--- config.mk ---
export PLATFORM = ihp-sg13g2
export DESIGN_NAME = mult32x32
export DESIGN_NICKNAME = d
export VERILOG_FILES = /design/src/rtl/mult32x32_pkg.sv /design/src/rtl/mult32x32_arith.sv /design/src/rtl/mult32x32.sv
export SDC_FILE = /design/constraint.sdc
export NUM_CORES = 1
export LEC_CHECK = 0
export CAP_MARGIN = 25
export CORE_ASPECT_RATIO = 1.5
export CORE_UTILIZATION = 50
export CTS_CLUSTER_DIAMETER = 150
export DETAILED_ROUTE_END_ITERATION = 7
export DONT_BUFFER_PORTS = 1
export PLACE_DENSITY = 0.65
export SYNTH_ARGS = -nofsm -noshare
export SYNTH_HDL_FRONTEND = slang
export SYNTH_HIERARCHICAL = 1
export SYNTH_SLANG_ARGS = --single-unit
--- constraint.sdc ---
create_clock -name clk -period 7.24 [get_ports clk]
set_input_delay 0.362 -clock clk [delete_from_list [all_inputs] [get_ports clk]]
set_output_delay 0.362 -clock clk [all_outputs]
set_load 0.005 [all_outputs]
--- src/rtl/mult32x32_pkg.sv ---
// rtl/mult32x32_pkg.sv - shared types and widths for the mult32x32 sequential multiplier
// Purpose: step-state enum and fixed widths used by the top FSM and the datapath.
// Ports: none (package).
package mult32x32_pkg;

  localparam int OPERAND_W = 32;
  localparam int PRODUCT_W = 64;
  localparam int A_SEL_W   = 2;
  localparam int B_SEL_W   = 1;
  localparam int PP_W      = 24;

  // P0..P7 are encoded as 1..8, so the step index k is state - 1.
  typedef enum logic [3:0] {
    IDLE = 4'd0,
    P0   = 4'd1,
    P1   = 4'd2,
    P2   = 4'd3,
    P3   = 4'd4,
    P4   = 4'd5,
    P5   = 4'd6,
    P6   = 4'd7,
    P7   = 4'd8
  } state_e;

endpackage

--- src/rtl/mult32x32_arith.sv ---
// rtl/mult32x32_arith.sv - operand registers, 8x16 partial product and 64-bit accumulator
// Purpose: latch operands, form a_byte*b_half, shift into place and accumulate.
// Ports:
//   clk_i       rising-edge clock
//   rst_ni      asynchronous active-low reset
//   clr_prod_i  latch a_i/b_i and clear the product register
//   upd_prod_i  add the current shifted partial product to the product register
//   a_sel_i     which byte of the latched a (0..3)
//   b_sel_i     which halfword of the latched b (0..1)
//   a_i, b_i    operands presented at start
//   product_o   product register
module mult32x32_arith
  import mult32x32_pkg::*;
(
  input  logic                 clk_i,
  input  logic                 rst_ni,
  input  logic                 clr_prod_i,
  input  logic                 upd_prod_i,
  input  logic [A_SEL_W-1:0]   a_sel_i,
  input  logic [B_SEL_W-1:0]   b_sel_i,
  input  logic [OPERAND_W-1:0] a_i,
  input  logic [OPERAND_W-1:0] b_i,
  output logic [PRODUCT_W-1:0] product_o
);

  logic [OPERAND_W-1:0] a_q, a_d;
  logic [OPERAND_W-1:0] b_q, b_d;
  logic [PRODUCT_W-1:0] prod_q, prod_d;
  logic [7:0]           a_byte;
  logic [15:0]          b_half;
  logic [PP_W-1:0]      pp;
  logic [5:0]           shamt;
  logic [PRODUCT_W-1:0] pp_shift;

  always_comb begin
    a_byte = a_q[7:0];
    case (a_sel_i)
      2'd0:    a_byte = a_q[7:0];
      2'd1:    a_byte = a_q[15:8];
      2'd2:    a_byte = a_q[23:16];
      default: a_byte = a_q[31:24];
    endcase
  end

  assign b_half = b_sel_i[0] ? b_q[31:16] : b_q[15:0];

  assign pp = {16'b0, a_byte} * {8'b0, b_half};

  // Shift by 8*a_sel + 16*b_sel; the largest placement (24 bits at 40) still fits in 64.
  assign shamt    = {1'b0, a_sel_i, 3'b000} + {1'b0, b_sel_i, 4'b0000};
  assign pp_shift = {40'b0, pp} << shamt;

  always_comb begin
    a_d    = a_q;
    b_d    = b_q;
    prod_d = prod_q;
    if (clr_prod_i) begin
      a_d    = a_i;
      b_d    = b_i;
      prod_d = '0;
    end else if (upd_prod_i) begin
      prod_d = prod_q + pp_shift;
    end
  end

  always_ff @(posedge clk_i or negedge rst_ni) begin
    if (!rst_ni) begin
      a_q    <= '0;
      b_q    <= '0;
      prod_q <= '0;
    end else begin
      a_q    <= a_d;
      b_q    <= b_d;
      prod_q <= prod_d;
    end
  end

  assign product_o = prod_q;

endmodule

--- src/rtl/mult32x32.sv ---
// rtl/mult32x32.sv - sequential unsigned 32x32->64 multiplier with start/busy handshake
// Purpose: step FSM (IDLE, P0..P7) sequencing the 8x16 datapath over 8 cycles.
// Ports:
//   clk      rising-edge clock
//   reset    asynchronous active-low reset
//   start    request, sampled while idle
//   a, b     unsigned operands, latched at the accepted start
//   busy     registered, high for exactly 8 cycles per job
//   product  accumulated result, final when busy falls
module mult32x32
  import mult32x32_pkg::*;
(
  input  logic                 clk,
  input  logic                 reset,
  input  logic                 start,
  input  logic [OPERAND_W-1:0] a,
  input  logic [OPERAND_W-1:0] b,
  output logic                 busy,
  output logic [PRODUCT_W-1:0] product
);

  state_e               state_q, state_d;
  logic                 busy_q, busy_d;
  logic                 clr_prod, upd_prod;
  logic [2:0]           step;
  logic [A_SEL_W-1:0]   a_sel;
  logic [B_SEL_W-1:0]   b_sel;

  // Step k = state - 1: low two bits pick the a byte, bit 2 picks the b half.
  assign step  = 3'(state_q - 4'd1);
  assign a_sel = step[1:0];
  assign b_sel = step[2:2];

  always_comb begin
    state_d  = state_q;
    clr_prod = 1'b0;
    upd_prod = 1'b0;
    case (state_q)
      IDLE: begin
        if (start) begin
          clr_prod = 1'b1;
          state_d  = P0;
        end
      end
      P0, P1, P2, P3, P4, P5, P6: begin
        upd_prod = 1'b1;
        state_d  = state_e'(state_q + 4'd1);
      end
      P7: begin
        upd_prod = 1'b1;
        state_d  = IDLE;
      end
      default: state_d = IDLE;
    endcase
    busy_d = (state_d != IDLE);
  end

  always_ff @(posedge clk or negedge reset) begin
    if (!reset) begin
      state_q <= IDLE;
      busy_q  <= 1'b0;
    end else begin
      state_q <= state_d;
      busy_q  <= busy_d;
    end
  end

  assign busy = busy_q;

  mult32x32_arith u_arith (
    .clk_i      (clk),
    .rst_ni     (reset),
    .clr_prod_i (clr_prod),
    .upd_prod_i (upd_prod),
    .a_sel_i    (a_sel),
    .b_sel_i    (b_sel),
    .a_i        (a),
    .b_i        (b),
    .product_o  (product)
  );

endmodule

==> metrics.log, run 1 <==
INFO  metric portBuffers = 0
INFO  metric synthCells = 2496
INFO  metric die_w = 240 um
INFO  metric drtAntennaViolNets = 0
INFO  metric top_cell_family_by_delay_on_the_critical_path = compound AO/OA/AOI/OAI gates
INFO  metric cts.root.buffer_cell = sg13g2_buf_16
INFO  metric timing.critical_path.buf_inv = 6
INFO  metric synth_area_leaders = sg13g2_dfrbpq_1 (21%), sg13g2_xnor2_1 (9.8%), sg13g2_nand2_1 (7.5%)
INFO  metric worst-path-max-fanout = 7
INFO  metric maxClockFrequency = 147 MHz
INFO  metric floorplan.die_area = 0.0819 mm^2
INFO  metric count_of_cell_types_in_the_netlist = 39
INFO  metric hold_path.class = in -> async
INFO  metric ctsHoldBuffers = 0
INFO  metric ys_warn_count = 4
INFO  metric drive_gt1_share = 5.78%
INFO  metric slew_violations = 0
INFO  metric fillCellCount = 3578
INFO  metric fin_crit = 6810 ps
INFO  metric worst_slew_pin_slew = 458 ps
INFO  metric synth_largest_type_area_fraction = 20.8%
INFO  metric max_stage_delay = 340 ps
INFO  metric vias = 17000
INFO  metric grt_max_degree = 134
INFO  metric cts_sinks = 133
INFO  metric final-seq-area = 0.00652 mm^2
INFO  metric synthDominantAreaCellType = sg13g2_dfrbpq_1
INFO  metric routed_via_density = 6.76
INFO  metric drt_wl_total = 66800 um
INFO  metric well_tap_cells = 0
INFO  metric cts.htree.levels = 5
INFO  metric postSynthRegisterBits = 133
INFO  metric failed_checks = fanout limit
INFO  metric worst_setup_hold_path_clk_slew = 20 ps
INFO  metric number_of_antenna_violations_at_the_first_check_in_global_routing = 0
INFO  metric max-cap-violations = 0
INFO  metric core_region_area = 0.0617 mm^2
INFO  metric multi_input_area = 0.0214 mm^2
INFO  metric timing.critical_path.arrival = 7000 ps
INFO  metric finalClockSkew = 33.3 ps
INFO  metric fanout_violations = 1
INFO  metric report.final.hold_viol_count = 0
INFO  metric worst-setup-path-type = reg -> reg
INFO  metric utilization = 52.8%
INFO  metric clock_tree.buffer_depth = 3
INFO  metric grt_first_pass_wirelength = 102000 um
INFO  metric drt_first_iter_violations = 1142
INFO  metric final_common_cell = sg13g2_nand2_1
INFO  metric die_h = 342 um
INFO  metric clock_tree_from_tritoncts = built
INFO  metric cp_slowest_cell = sg13g2_a221oi_1
INFO  metric outcome = finished with violations
INFO  metric most_used_cell_along_the_critical_path = sg13g2_xnor2_1
INFO  metric io_pins = 132
INFO  metric number_of_iterations_in_the_first_detailed_routing_pass = 5
INFO  metric globalplace.congestion = 0.523
INFO  metric grt.total_usage = 10.5%
INFO  metric worst_setup_path_start_kind = register
INFO  metric relSlewSlack = 81.7%
INFO  metric synth_area = 0.0314 mm^2
INFO  metric synth.net_count = 2563
INFO  metric row_count = 80
INFO  metric period_utilization_post_route = 94.1%
INFO  metric final_net_count = 2573
INFO  metric initial_utilization = 50.9%
INFO  metric timing.critical_path.required = 7430 ps
INFO  metric clk-insertion-delay-late = 310 ps
INFO  metric diodes = 0
INFO  metric setup_viol = 0
INFO  metric leading_register_cell_type_out_of_synthesis = sg13g2_dfrbpq_1
INFO  metric cts-buffers-inserted = 49
INFO  metric ys_seq_area_share = 20.8%
INFO  metric grt_pass1_vias = 15600
INFO  metric detail_route.drc_violations = 0
INFO  metric worst_setup_path_end_kind = register
INFO  metric grt_overflow = 0
INFO  metric dp.final_hpwl = 53600 um
INFO  metric area.growth.synth_to_final = 3.80%
INFO  metric mostFrequentLayoutCells = sg13g2_nand2_1 (325), sg13g2_nor2_1 (235), sg13g2_xnor2_1 (212), sg13g2_buf_1 (209), sg13g2_o21ai_1 (173)
INFO  metric wl_per_cell = 26.6 um
INFO  metric syn-mean-instance-area = 12.6 um^2
-- Yosys cell counts (41+ instances only) --
cell type and count:
sg13g2_nand2_1 325, sg13g2_buf_4 44, sg13g2_nand4_1 47, sg13g2_mux2_1 102, sg13g2_or2_1 41, sg13g2_a22oi_1 55
sg13g2_inv_1 76, sg13g2_dfrbpq_1 133, sg13g2_o21ai_1 173, sg13g2_a21oi_1 139, sg13g2_nor2_1 236, sg13g2_xor2_1 128
sg13g2_buf_1 161, sg13g2_nor3_1 51, sg13g2_a21o_1 86, sg13g2_xnor2_1 212, sg13g2_nand3_1 81, sg13g2_a221oi_1 48
sg13g2_and2_1 94, sg13g2_buf_2 61
-- logic make-up (layout without fill, tap and decap cells) --
kind of cell / count (synthesis) / after routing / share of synthesized area [%]
xor+xnor: 340 / 340 / 15.7
simple gates: 1032 / 1032 / 28.2
mux: 112 / 112 / 7.00
compound gates: 513 / 513 / 17.2
buf+inv: 366 / 379 / 11.1
flops: 133 / 133 / 20.8
-- cell type report --
cell class | instances | share of cell area (%)
clock buffer | 49 | 6.82
clock inverter | 5 | 0.0835
sequential | 133 | 20.0
multi-input combinational | 1997 | 65.8
timing repair buffer | 249 | 6.05
inverter | 76 | 1.28
-- per-stage QoR --
step / setup TNS, ps / instance area, um^2 / instances / hold WS (ps) / setup WS (ps)
global placement: 0 / 29500 / 2363 / 309 / 214
CTS: 0 / 31700 / 2417 / 137 / 22.0
detailed placement: 0 / 29500 / 2363 / 310 / 70.9
global route: -130 / 32600 / 2509 / 58.1 / -82.4
finish: 0 / 32600 / 2509 / 169 / 428
floorplan: 0 / 31400 / 2496 / 299 / 1320
-- worst paths after layout --
path	from	endpoint	depth (start not counted)	slack, ps
setup / recovery	state_q[0]	u_arith/product_o[63]	42	430
hold / removal	reset	u_arith/a_q[13]	0	170
setup reg to reg	state_q[0]	u_arith/product_o[63]	42	430
hold reg to reg	u_arith/b_q[10]	u_arith/b_q[10]	1	310
max in group asynchronous	reset	u_arith/product_o[25]	0	6930
min in group clk	a[21]	u_arith/a_q[21]	1	190
-- per-layer routing --
layer   share of wire [%]  global-route usage (%)  vias to the layer above  routed length (um)
Metal5              0.075                       0                        -                  50
Metal4                9.2                    1.21                        4                6140
Metal3                 38                    14.4                      724               25700
Metal2                 52                    28.0                     7743               34900
Metal1                  -                       -                     8491                   -
-- sequential cells by signal, indices dropped and copies added (netlist names) --
register and cells:
state_q 4, u_arith/a_q 32, busy 1, u_arith/product_o 64
u_arith/b_q 32
-- what timing repair did --
action,4_1_cts,5_1_grt
resized for setup,0,27
hold endpoints to repair,0,0
setup buffers,0,92
setup endpoints to repair,0,13
Power of run 1 is not shown: default switching activity piles up to over one toggle a cycle in this logic, so the estimate is an artifact.
==> run 2: changes to the inputs <==
- MAX_ROUTING_LAYER: default -> Metal4
==> metrics.log, run 2 (synthesized netlist as in run 1, its figures left out) <==
INFO  metric outcome = finished with violations
INFO  metric failed_checks = fanout limit
INFO  metric worst_r2r_path_depth = 42 (unchanged)
INFO  metric relSlewSlack = 81.4% (-0.30 points)
INFO  metric metal4WireLength = 6420 um (+4.6%)
INFO  metric clock_tree_from_tritoncts = built
INFO  metric setup_viol = 0 (unchanged)
INFO  metric grt_overflow = 0 (unchanged)
INFO  metric die_h = 342 um (unchanged)
INFO  metric worst_slew_pin_slew = 465 ps (+7.62 ps)
INFO  metric cts-buffers-inserted = 49 (unchanged)
INFO  metric drtAntennaViolNets = 0 (unchanged)
INFO  metric clock_tree.buffer_depth = 3 (unchanged)
INFO  metric slew_violations = 0 (unchanged)
INFO  metric fanout_violations = 1 (unchanged)
INFO  metric floorplan.die_area = 0.0819 mm^2 (unchanged)
INFO  metric worstReg2RegStart = state_q[0]
INFO  metric globalplace.congestion = 0.651 (+24%)
INFO  metric critical_path.reg2reg.endpoint = u_arith/product_o[63]
INFO  metric well_tap_cells = 0 (unchanged)
INFO  metric max_stage_delay = 340 ps (about the same)
INFO  metric largest_register_ffs = 64 (unchanged)
INFO  metric maxClockFrequency = 147 MHz (+0.37%)
INFO  metric io_pins = 132 (unchanged)
INFO  metric grt_pass1_vias = 15700 (+0.52%)
INFO  metric die_w = 240 um (unchanged)
INFO  metric final_net_count = 2571 (-0.078%)
INFO  metric fin_crit = 6790 ps (-25.3 ps)
INFO  metric routed_via_density = 6.76 (about the same)
INFO  metric fillCellCount = 3578 (unchanged)
INFO  metric drt_wl_total = 66800 um (about the same)
INFO  metric worst_setup_path_start_kind = register
INFO  metric final-seq-area = 0.00652 mm^2 (unchanged)
INFO  metric finalSetupTns = 0 ps (unchanged)
INFO  metric max-cap-violations = 0 (unchanged)
INFO  metric drive_gt1_share = 5.78% (about the same)
INFO  metric final_critical_path_setup_slack = 453 ps (+25.3 ps)
INFO  metric dp.final_hpwl = 53600 um (unchanged)
INFO  metric ctsHoldBuffers = 0 (unchanged)
INFO  metric area.growth.synth_to_final = 3.71% (about the same)
INFO  metric drt_first_iter_violations = 1228 (+7.5%)
INFO  metric portBuffers = 0 (unchanged)
INFO  metric cts.root.buffer_cell = sg13g2_buf_16
INFO  metric grt.total_usage = 14.5% (+4.0 points)
INFO  metric drt-metal2-wl = 34700 um (-0.70%)
INFO  metric mostFrequentLayoutCells = sg13g2_nand2_1 (325), sg13g2_nor2_1 (235), sg13g2_xnor2_1 (212), sg13g2_buf_1 (207), sg13g2_o21ai_1 (173)
INFO  metric core_region_area = 0.0617 mm^2 (unchanged)
INFO  metric row_count = 80 (unchanged)
INFO  metric number_of_iterations_in_the_first_detailed_routing_pass = 5 (unchanged)
INFO  metric final_common_cell = sg13g2_nand2_1
INFO  metric vias = 17000 (-0.071%)
INFO  metric worst_setup_path_end_kind = register
INFO  metric worst_setup_hold_path_clk_slew = 20 ps (about the same)
INFO  metric timing.critical_path.required = 7420 ps (about the same)
INFO  metric grt_first_pass_wirelength = 102000 um (+0.15%)
INFO  metric multi_input_area = 0.0214 mm^2 (unchanged)
INFO  metric detail_route.drc_violations = 0 (unchanged)
INFO  metric diodes = 0 (unchanged)
INFO  metric setup_slack_after_placement = 70.9 ps (unchanged)
INFO  metric hold_path.class = in -> async
INFO  metric report.final.hold_viol_count = 0 (unchanged)
INFO  metric timing.critical_path.arrival = 6970 ps (-30 ps)
INFO  metric cp_slowest_cell = sg13g2_a221oi_1
INFO  metric wl_per_cell = 26.6 um (about the same)
INFO  metric cts.htree.levels = 5 (unchanged)
INFO  metric clk-insertion-delay-late = 310 ps (about the same)
INFO  metric worst-path-max-fanout = 8 (+1)
INFO  metric wl_metal3 = 25700 um (-0.10%)
INFO  metric grt_max_degree = 134 (unchanged)
INFO  metric r2r_slack = 450 ps (+30 ps)
INFO  metric initial_utilization = 50.9% (unchanged)
INFO  metric worst-setup-path-type = reg -> reg
INFO  metric most_used_cell_along_the_critical_path = sg13g2_a221oi_1
INFO  metric period_utilization_post_route = 93.7% (-0.35 points)
INFO  metric number_of_antenna_violations_at_the_first_check_in_global_routing = 0 (unchanged)
INFO  metric finalClockSkew = 28.3 ps (-4.95 ps)
INFO  metric cts_sinks = 133 (unchanged)
run 2: changes by cell type in the layout (fill, tap and decap cells not counted):
cell,delta
sg13g2_buf_2,+1
sg13g2_buf_1,-2
sg13g2_buf_8,-1
run 2: worst max-delay path, delay by kind of cell (launching register included):
| family | cells | cell delay, ps |
|---|---|---|
| AO/OA/AOI/OAI | 20 | 3070 |
| AND/OR/NAND/NOR | 10 | 1340 |
| XOR/XNOR | 6 | 980 |
| buffers and inverters | 5 | 790 |
| multiplexers | 1 | 270 |
| flip-flops | 1 | 230 |
run 2: through the flow:
stage               utilization, %  cells  area [um^2]  hold WS, ps
finish                        52.8   2507        32600          167
global route                  52.8   2507        32600         97.4
CTS                           51.5   2417        31700          137
detailed placement            47.8   2363        29500          310
global placement              47.8   2363        29500          309
floorplan                        -   2496        31400          299
run 2: metal layers:
layer / share of wire [%] / GRT usage (%) / vias to the layer above
Metal3: 38 / 14.4 / 786
Metal5: 0 / - / -
Metal1: - / - / 8491
Metal4: 9.6 / 1.21 / 0
Metal2: 52 / 28.1 / 7673
run 2: final cells by class:
| cell class | count | share of cell area [%] |
|---|---|---|
| clock buffers | 49 | 6.83 |
| clock inverters | 5 | 0.0836 |
| multi-input cells | 1997 | 65.8 |
| repair buffers | 247 | 5.96 |
| inverters | 76 | 1.28 |
| flip-flops and latches | 133 | 20.0 |
run 2: repair_timing:
action,in CTS,in global routing
gates resized for setup,0,26
setup buffers,0,90
setup endpoints to repair,0,13
run 2: worst max-delay path by stage:
stage	slack (ps)	endpoint	startpoint
after floorplan	1320	u_arith/product_o[63]	state_q[0]
after global placement	210	u_arith/product_o[63]	state_q[0]
after detailed placement	70	u_arith/product_o[63]	state_q[0]
after CTS	20	u_arith/product_o[63]	state_q[0]
after global routing	-70	u_arith/product_o[63]	state_q[1]
final	450	u_arith/product_o[63]	state_q[0]
Power of run 2 is left out for the same reason.
==> run 3: changes to the inputs <==
- clock period: 7.24 -> 7.65 ns (I/O delays scaled with it)
==> metrics.log, run 3 (synthesized netlist as in run 1, its figures left out) <==
INFO  metric outcome = finished with violations
INFO  metric failed_checks = fanout limit
INFO  metric dp_cells = 2346 (-0.72%)
INFO  metric clock_tree.buffer_depth = 3 (unchanged)
INFO  metric setup_slack_after_placement = 105 ps (+34.1 ps)
INFO  metric maxClockFrequency = 139 MHz (-5.5%)
INFO  metric floorplan.die_area = 0.0819 mm^2 (unchanged)
INFO  metric global_route.peak_usage_layer = Metal2
INFO  metric clk-insertion-delay-late = 300 ps (about the same)
INFO  metric cts_sinks = 133 (unchanged)
INFO  metric grtUsagemetal2 = 28.3% (+0.15 points)
INFO  metric setup_viol = 0 (unchanged)
INFO  metric drt-metal2-wl = 34600 um (-0.26%)
INFO  metric worst_setup_hold_path_clk_slew = 20 ps (about the same)
INFO  metric area.growth.synth_to_final = 1.65%
INFO  metric ctsHoldBuffers = 0 (unchanged)
INFO  metric report.final.hold_viol_count = 0 (unchanged)
INFO  metric grt_overflow = 0 (unchanged)
INFO  metric vias = 16800 (-0.87%)
INFO  metric max-cap-violations = 0 (unchanged)
INFO  metric hold_path.class = in -> async
INFO  metric critical_path.reg2reg.endpoint = u_arith/product_o[63]
INFO  metric grt.total_usage = 14.5% (-0.071 points)
INFO  metric cts.root.buffer_cell = sg13g2_buf_16
INFO  metric clock_tree_from_tritoncts = built
INFO  metric die_w = 240 um (unchanged)
INFO  metric finalClockSkew = 9.76 ps (-18.6 ps)
INFO  metric worst-path-max-fanout = 8 (unchanged)
INFO  metric final_critical_path_setup_slack = 465 ps (+11.9 ps)
INFO  metric die_h = 342 um (unchanged)
INFO  metric r2r_slack = 460 ps (about the same)
INFO  metric final_net_count = 2500 (-2.8%)
INFO  metric diodes = 0 (unchanged)
INFO  metric initial_utilization = 50.9% (unchanged)
INFO  metric number_of_antenna_violations_at_the_first_check_in_global_routing = 0 (unchanged)
INFO  metric row_count = 80 (unchanged)
INFO  metric worst_r2r_path_depth = 40 (-4.8%)
INFO  metric drt_wl_total = 66000 um (-1.2%)
INFO  metric finalSetupTns = 0 ps (unchanged)
INFO  metric drt_first_iter_violations = 1159 (-5.6%)
INFO  metric relSlewSlack = 78.7% (-2.7 points)
INFO  metric wl_per_cell = 27.1 um (+1.7%)
INFO  metric largest_register_ffs = 64 (unchanged)
INFO  metric worst_setup_path_end_kind = register
INFO  metric well_tap_cells = 0 (unchanged)
INFO  metric portBuffers = 0 (unchanged)
INFO  metric multi_input_area = 0.0214 mm^2 (-0.19%)
INFO  metric dp.final_hpwl = 53000 um (-1.2%)
INFO  metric fillCellCount = 3661 (+2.3%)
INFO  metric worst_setup_path_start_kind = register
INFO  metric most_used_cell_along_the_critical_path = sg13g2_o21ai_1
INFO  metric grt_pass1_vias = 15600 (-0.37%)
INFO  metric timing.critical_path.arrival = 7350 ps (+380 ps)
INFO  metric post_layout_nonfiller_instances = 2436 (-2.8%)
INFO  metric core_region_area = 0.0617 mm^2 (unchanged)
INFO  metric mostFrequentLayoutCells = sg13g2_nand2_1 (325), sg13g2_nor2_1 (236), sg13g2_xnor2_1 (212), sg13g2_o21ai_1 (173), sg13g2_buf_1 (154)
INFO  metric max_stage_delay = 380 ps (+40 ps)
INFO  metric period_utilization_post_route = 93.9% (+0.18 points)
INFO  metric cp_slowest_cell = sg13g2_nor4_2
INFO  metric slew_violations = 0 (unchanged)
INFO  metric globalplace.congestion = 0.638 (-2.0%)
INFO  metric timing.critical_path.required = 7820 ps (+400 ps)
INFO  metric metal4WireLength = 5770 um (-10%)
INFO  metric finalHoldWorstSlack = 198 ps (+31.4 ps)
INFO  metric worst_slew_pin_slew = 534 ps (+68.2 ps)
INFO  metric drtAntennaViolNets = 0 (unchanged)
INFO  metric worst-setup-path-type = reg -> reg
INFO  metric grt.metal4_usage = 1.03% (-0.18 points)
INFO  metric io_pins = 132 (unchanged)
INFO  metric timing.critical_path.buf_inv = 5 (unchanged)
INFO  metric cts.htree.levels = 5 (unchanged)
INFO  metric detail_route.drc_violations = 0 (unchanged)
INFO  metric fanout_violations = 1 (unchanged)
INFO  metric cts-buffers-inserted = 49 (unchanged)
INFO  metric top_cell_family_by_delay_on_the_critical_path = compound AO/OA/AOI/OAI gates
INFO  metric grt_max_degree = 134 (unchanged)
INFO  metric final-seq-area = 0.00652 mm^2 (unchanged)
INFO  metric final_common_cell = sg13g2_nand2_1
INFO  metric grt_use_metal3 = 14.2% (-0.16 points)
INFO  metric number_of_iterations_in_the_first_detailed_routing_pass = 5 (unchanged)
INFO  metric routed_via_density = 6.90 (+2.0%)
INFO  metric wl_metal3 = 25600 um (-0.29%)
INFO  metric fin_crit = 7190 ps (+398 ps)
INFO  metric grt_first_pass_wirelength = 102000 um (-0.35%)
INFO  metric drive_gt1_share = 4.72% (-1.1 points)
INFO  metric worstReg2RegStart = state_q[0]
[run 3: cell types whose count changed in the layout (fill, tap and decap cells not counted), moves of 2 or more]
cell	previous run	this run
sg13g2_and3_1	10	12
sg13g2_buf_2	31	20
sg13g2_mux2_1	99	102
sg13g2_buf_4	6	1
sg13g2_mux2_2	5	2
sg13g2_and3_2	3	1
sg13g2_buf_1	207	154
sg13g2_buf_8	3	1
[run 3: worst max-delay path by stage]
stage	slack, ps	endpoint	startpoint	cells after the start
after global placement	240	u_arith/product_o[63]	state_q[0]	39
after floorplan	1730	u_arith/product_o[63]	state_q[0]	47
after detailed placement	110	u_arith/product_o[63]	state_q[0]	39
after CTS	70	u_arith/product_o[63]	state_q[0]	39
final	460	u_arith/product_o[63]	state_q[0]	40
after global routing	-50	u_arith/product_o[63]	state_q[0]	42
[run 3: layout make-up]
| cell class | count | share of cell area [%] |
|---|---|---|
| clock buffers | 49 | 6.97 |
| flip-flops and latches | 133 | 20.4 |
| clock inverters | 5 | 0.0853 |
| inverters | 76 | 1.30 |
| repair buffers | 176 | 4.19 |
| multi-input cells | 1997 | 67.0 |
[run 3: stage by stage]
| step | instance area [um^2] | utilization, % |
|---|---|---|
| floorplan | 31400 | - |
| global placement | 29300 | 47.6 |
| detailed placement | 29300 | 47.6 |
| CTS | 31600 | 51.2 |
| global route | 31900 | 51.7 |
| finish | 31900 | 51.7 |
[run 3: timing repair]
item	in CTS	in global routing
resized for setup	0	7
setup buffers	0	36
setup endpoints to repair	0	10
[run 3: worst register-to-register path: cells and delay by family (launching register included)]
kind	cells	stage delay [ps]
multiplexers	3	790
buffers and inverters	5	840
AO/OA/AOI/OAI	17	2550
flip-flops	1	240
XOR/XNOR	4	790
AND/OR/NAND/NOR	11	1860
[run 3: layer usage]
metal	part of all wire [%]	vias to the layer above
Metal2	52	7645
Metal3	39	807
Metal1	-	8350
Metal5	0	-
Metal4	8.7	0
Power of run 3 is left out for the same reason.
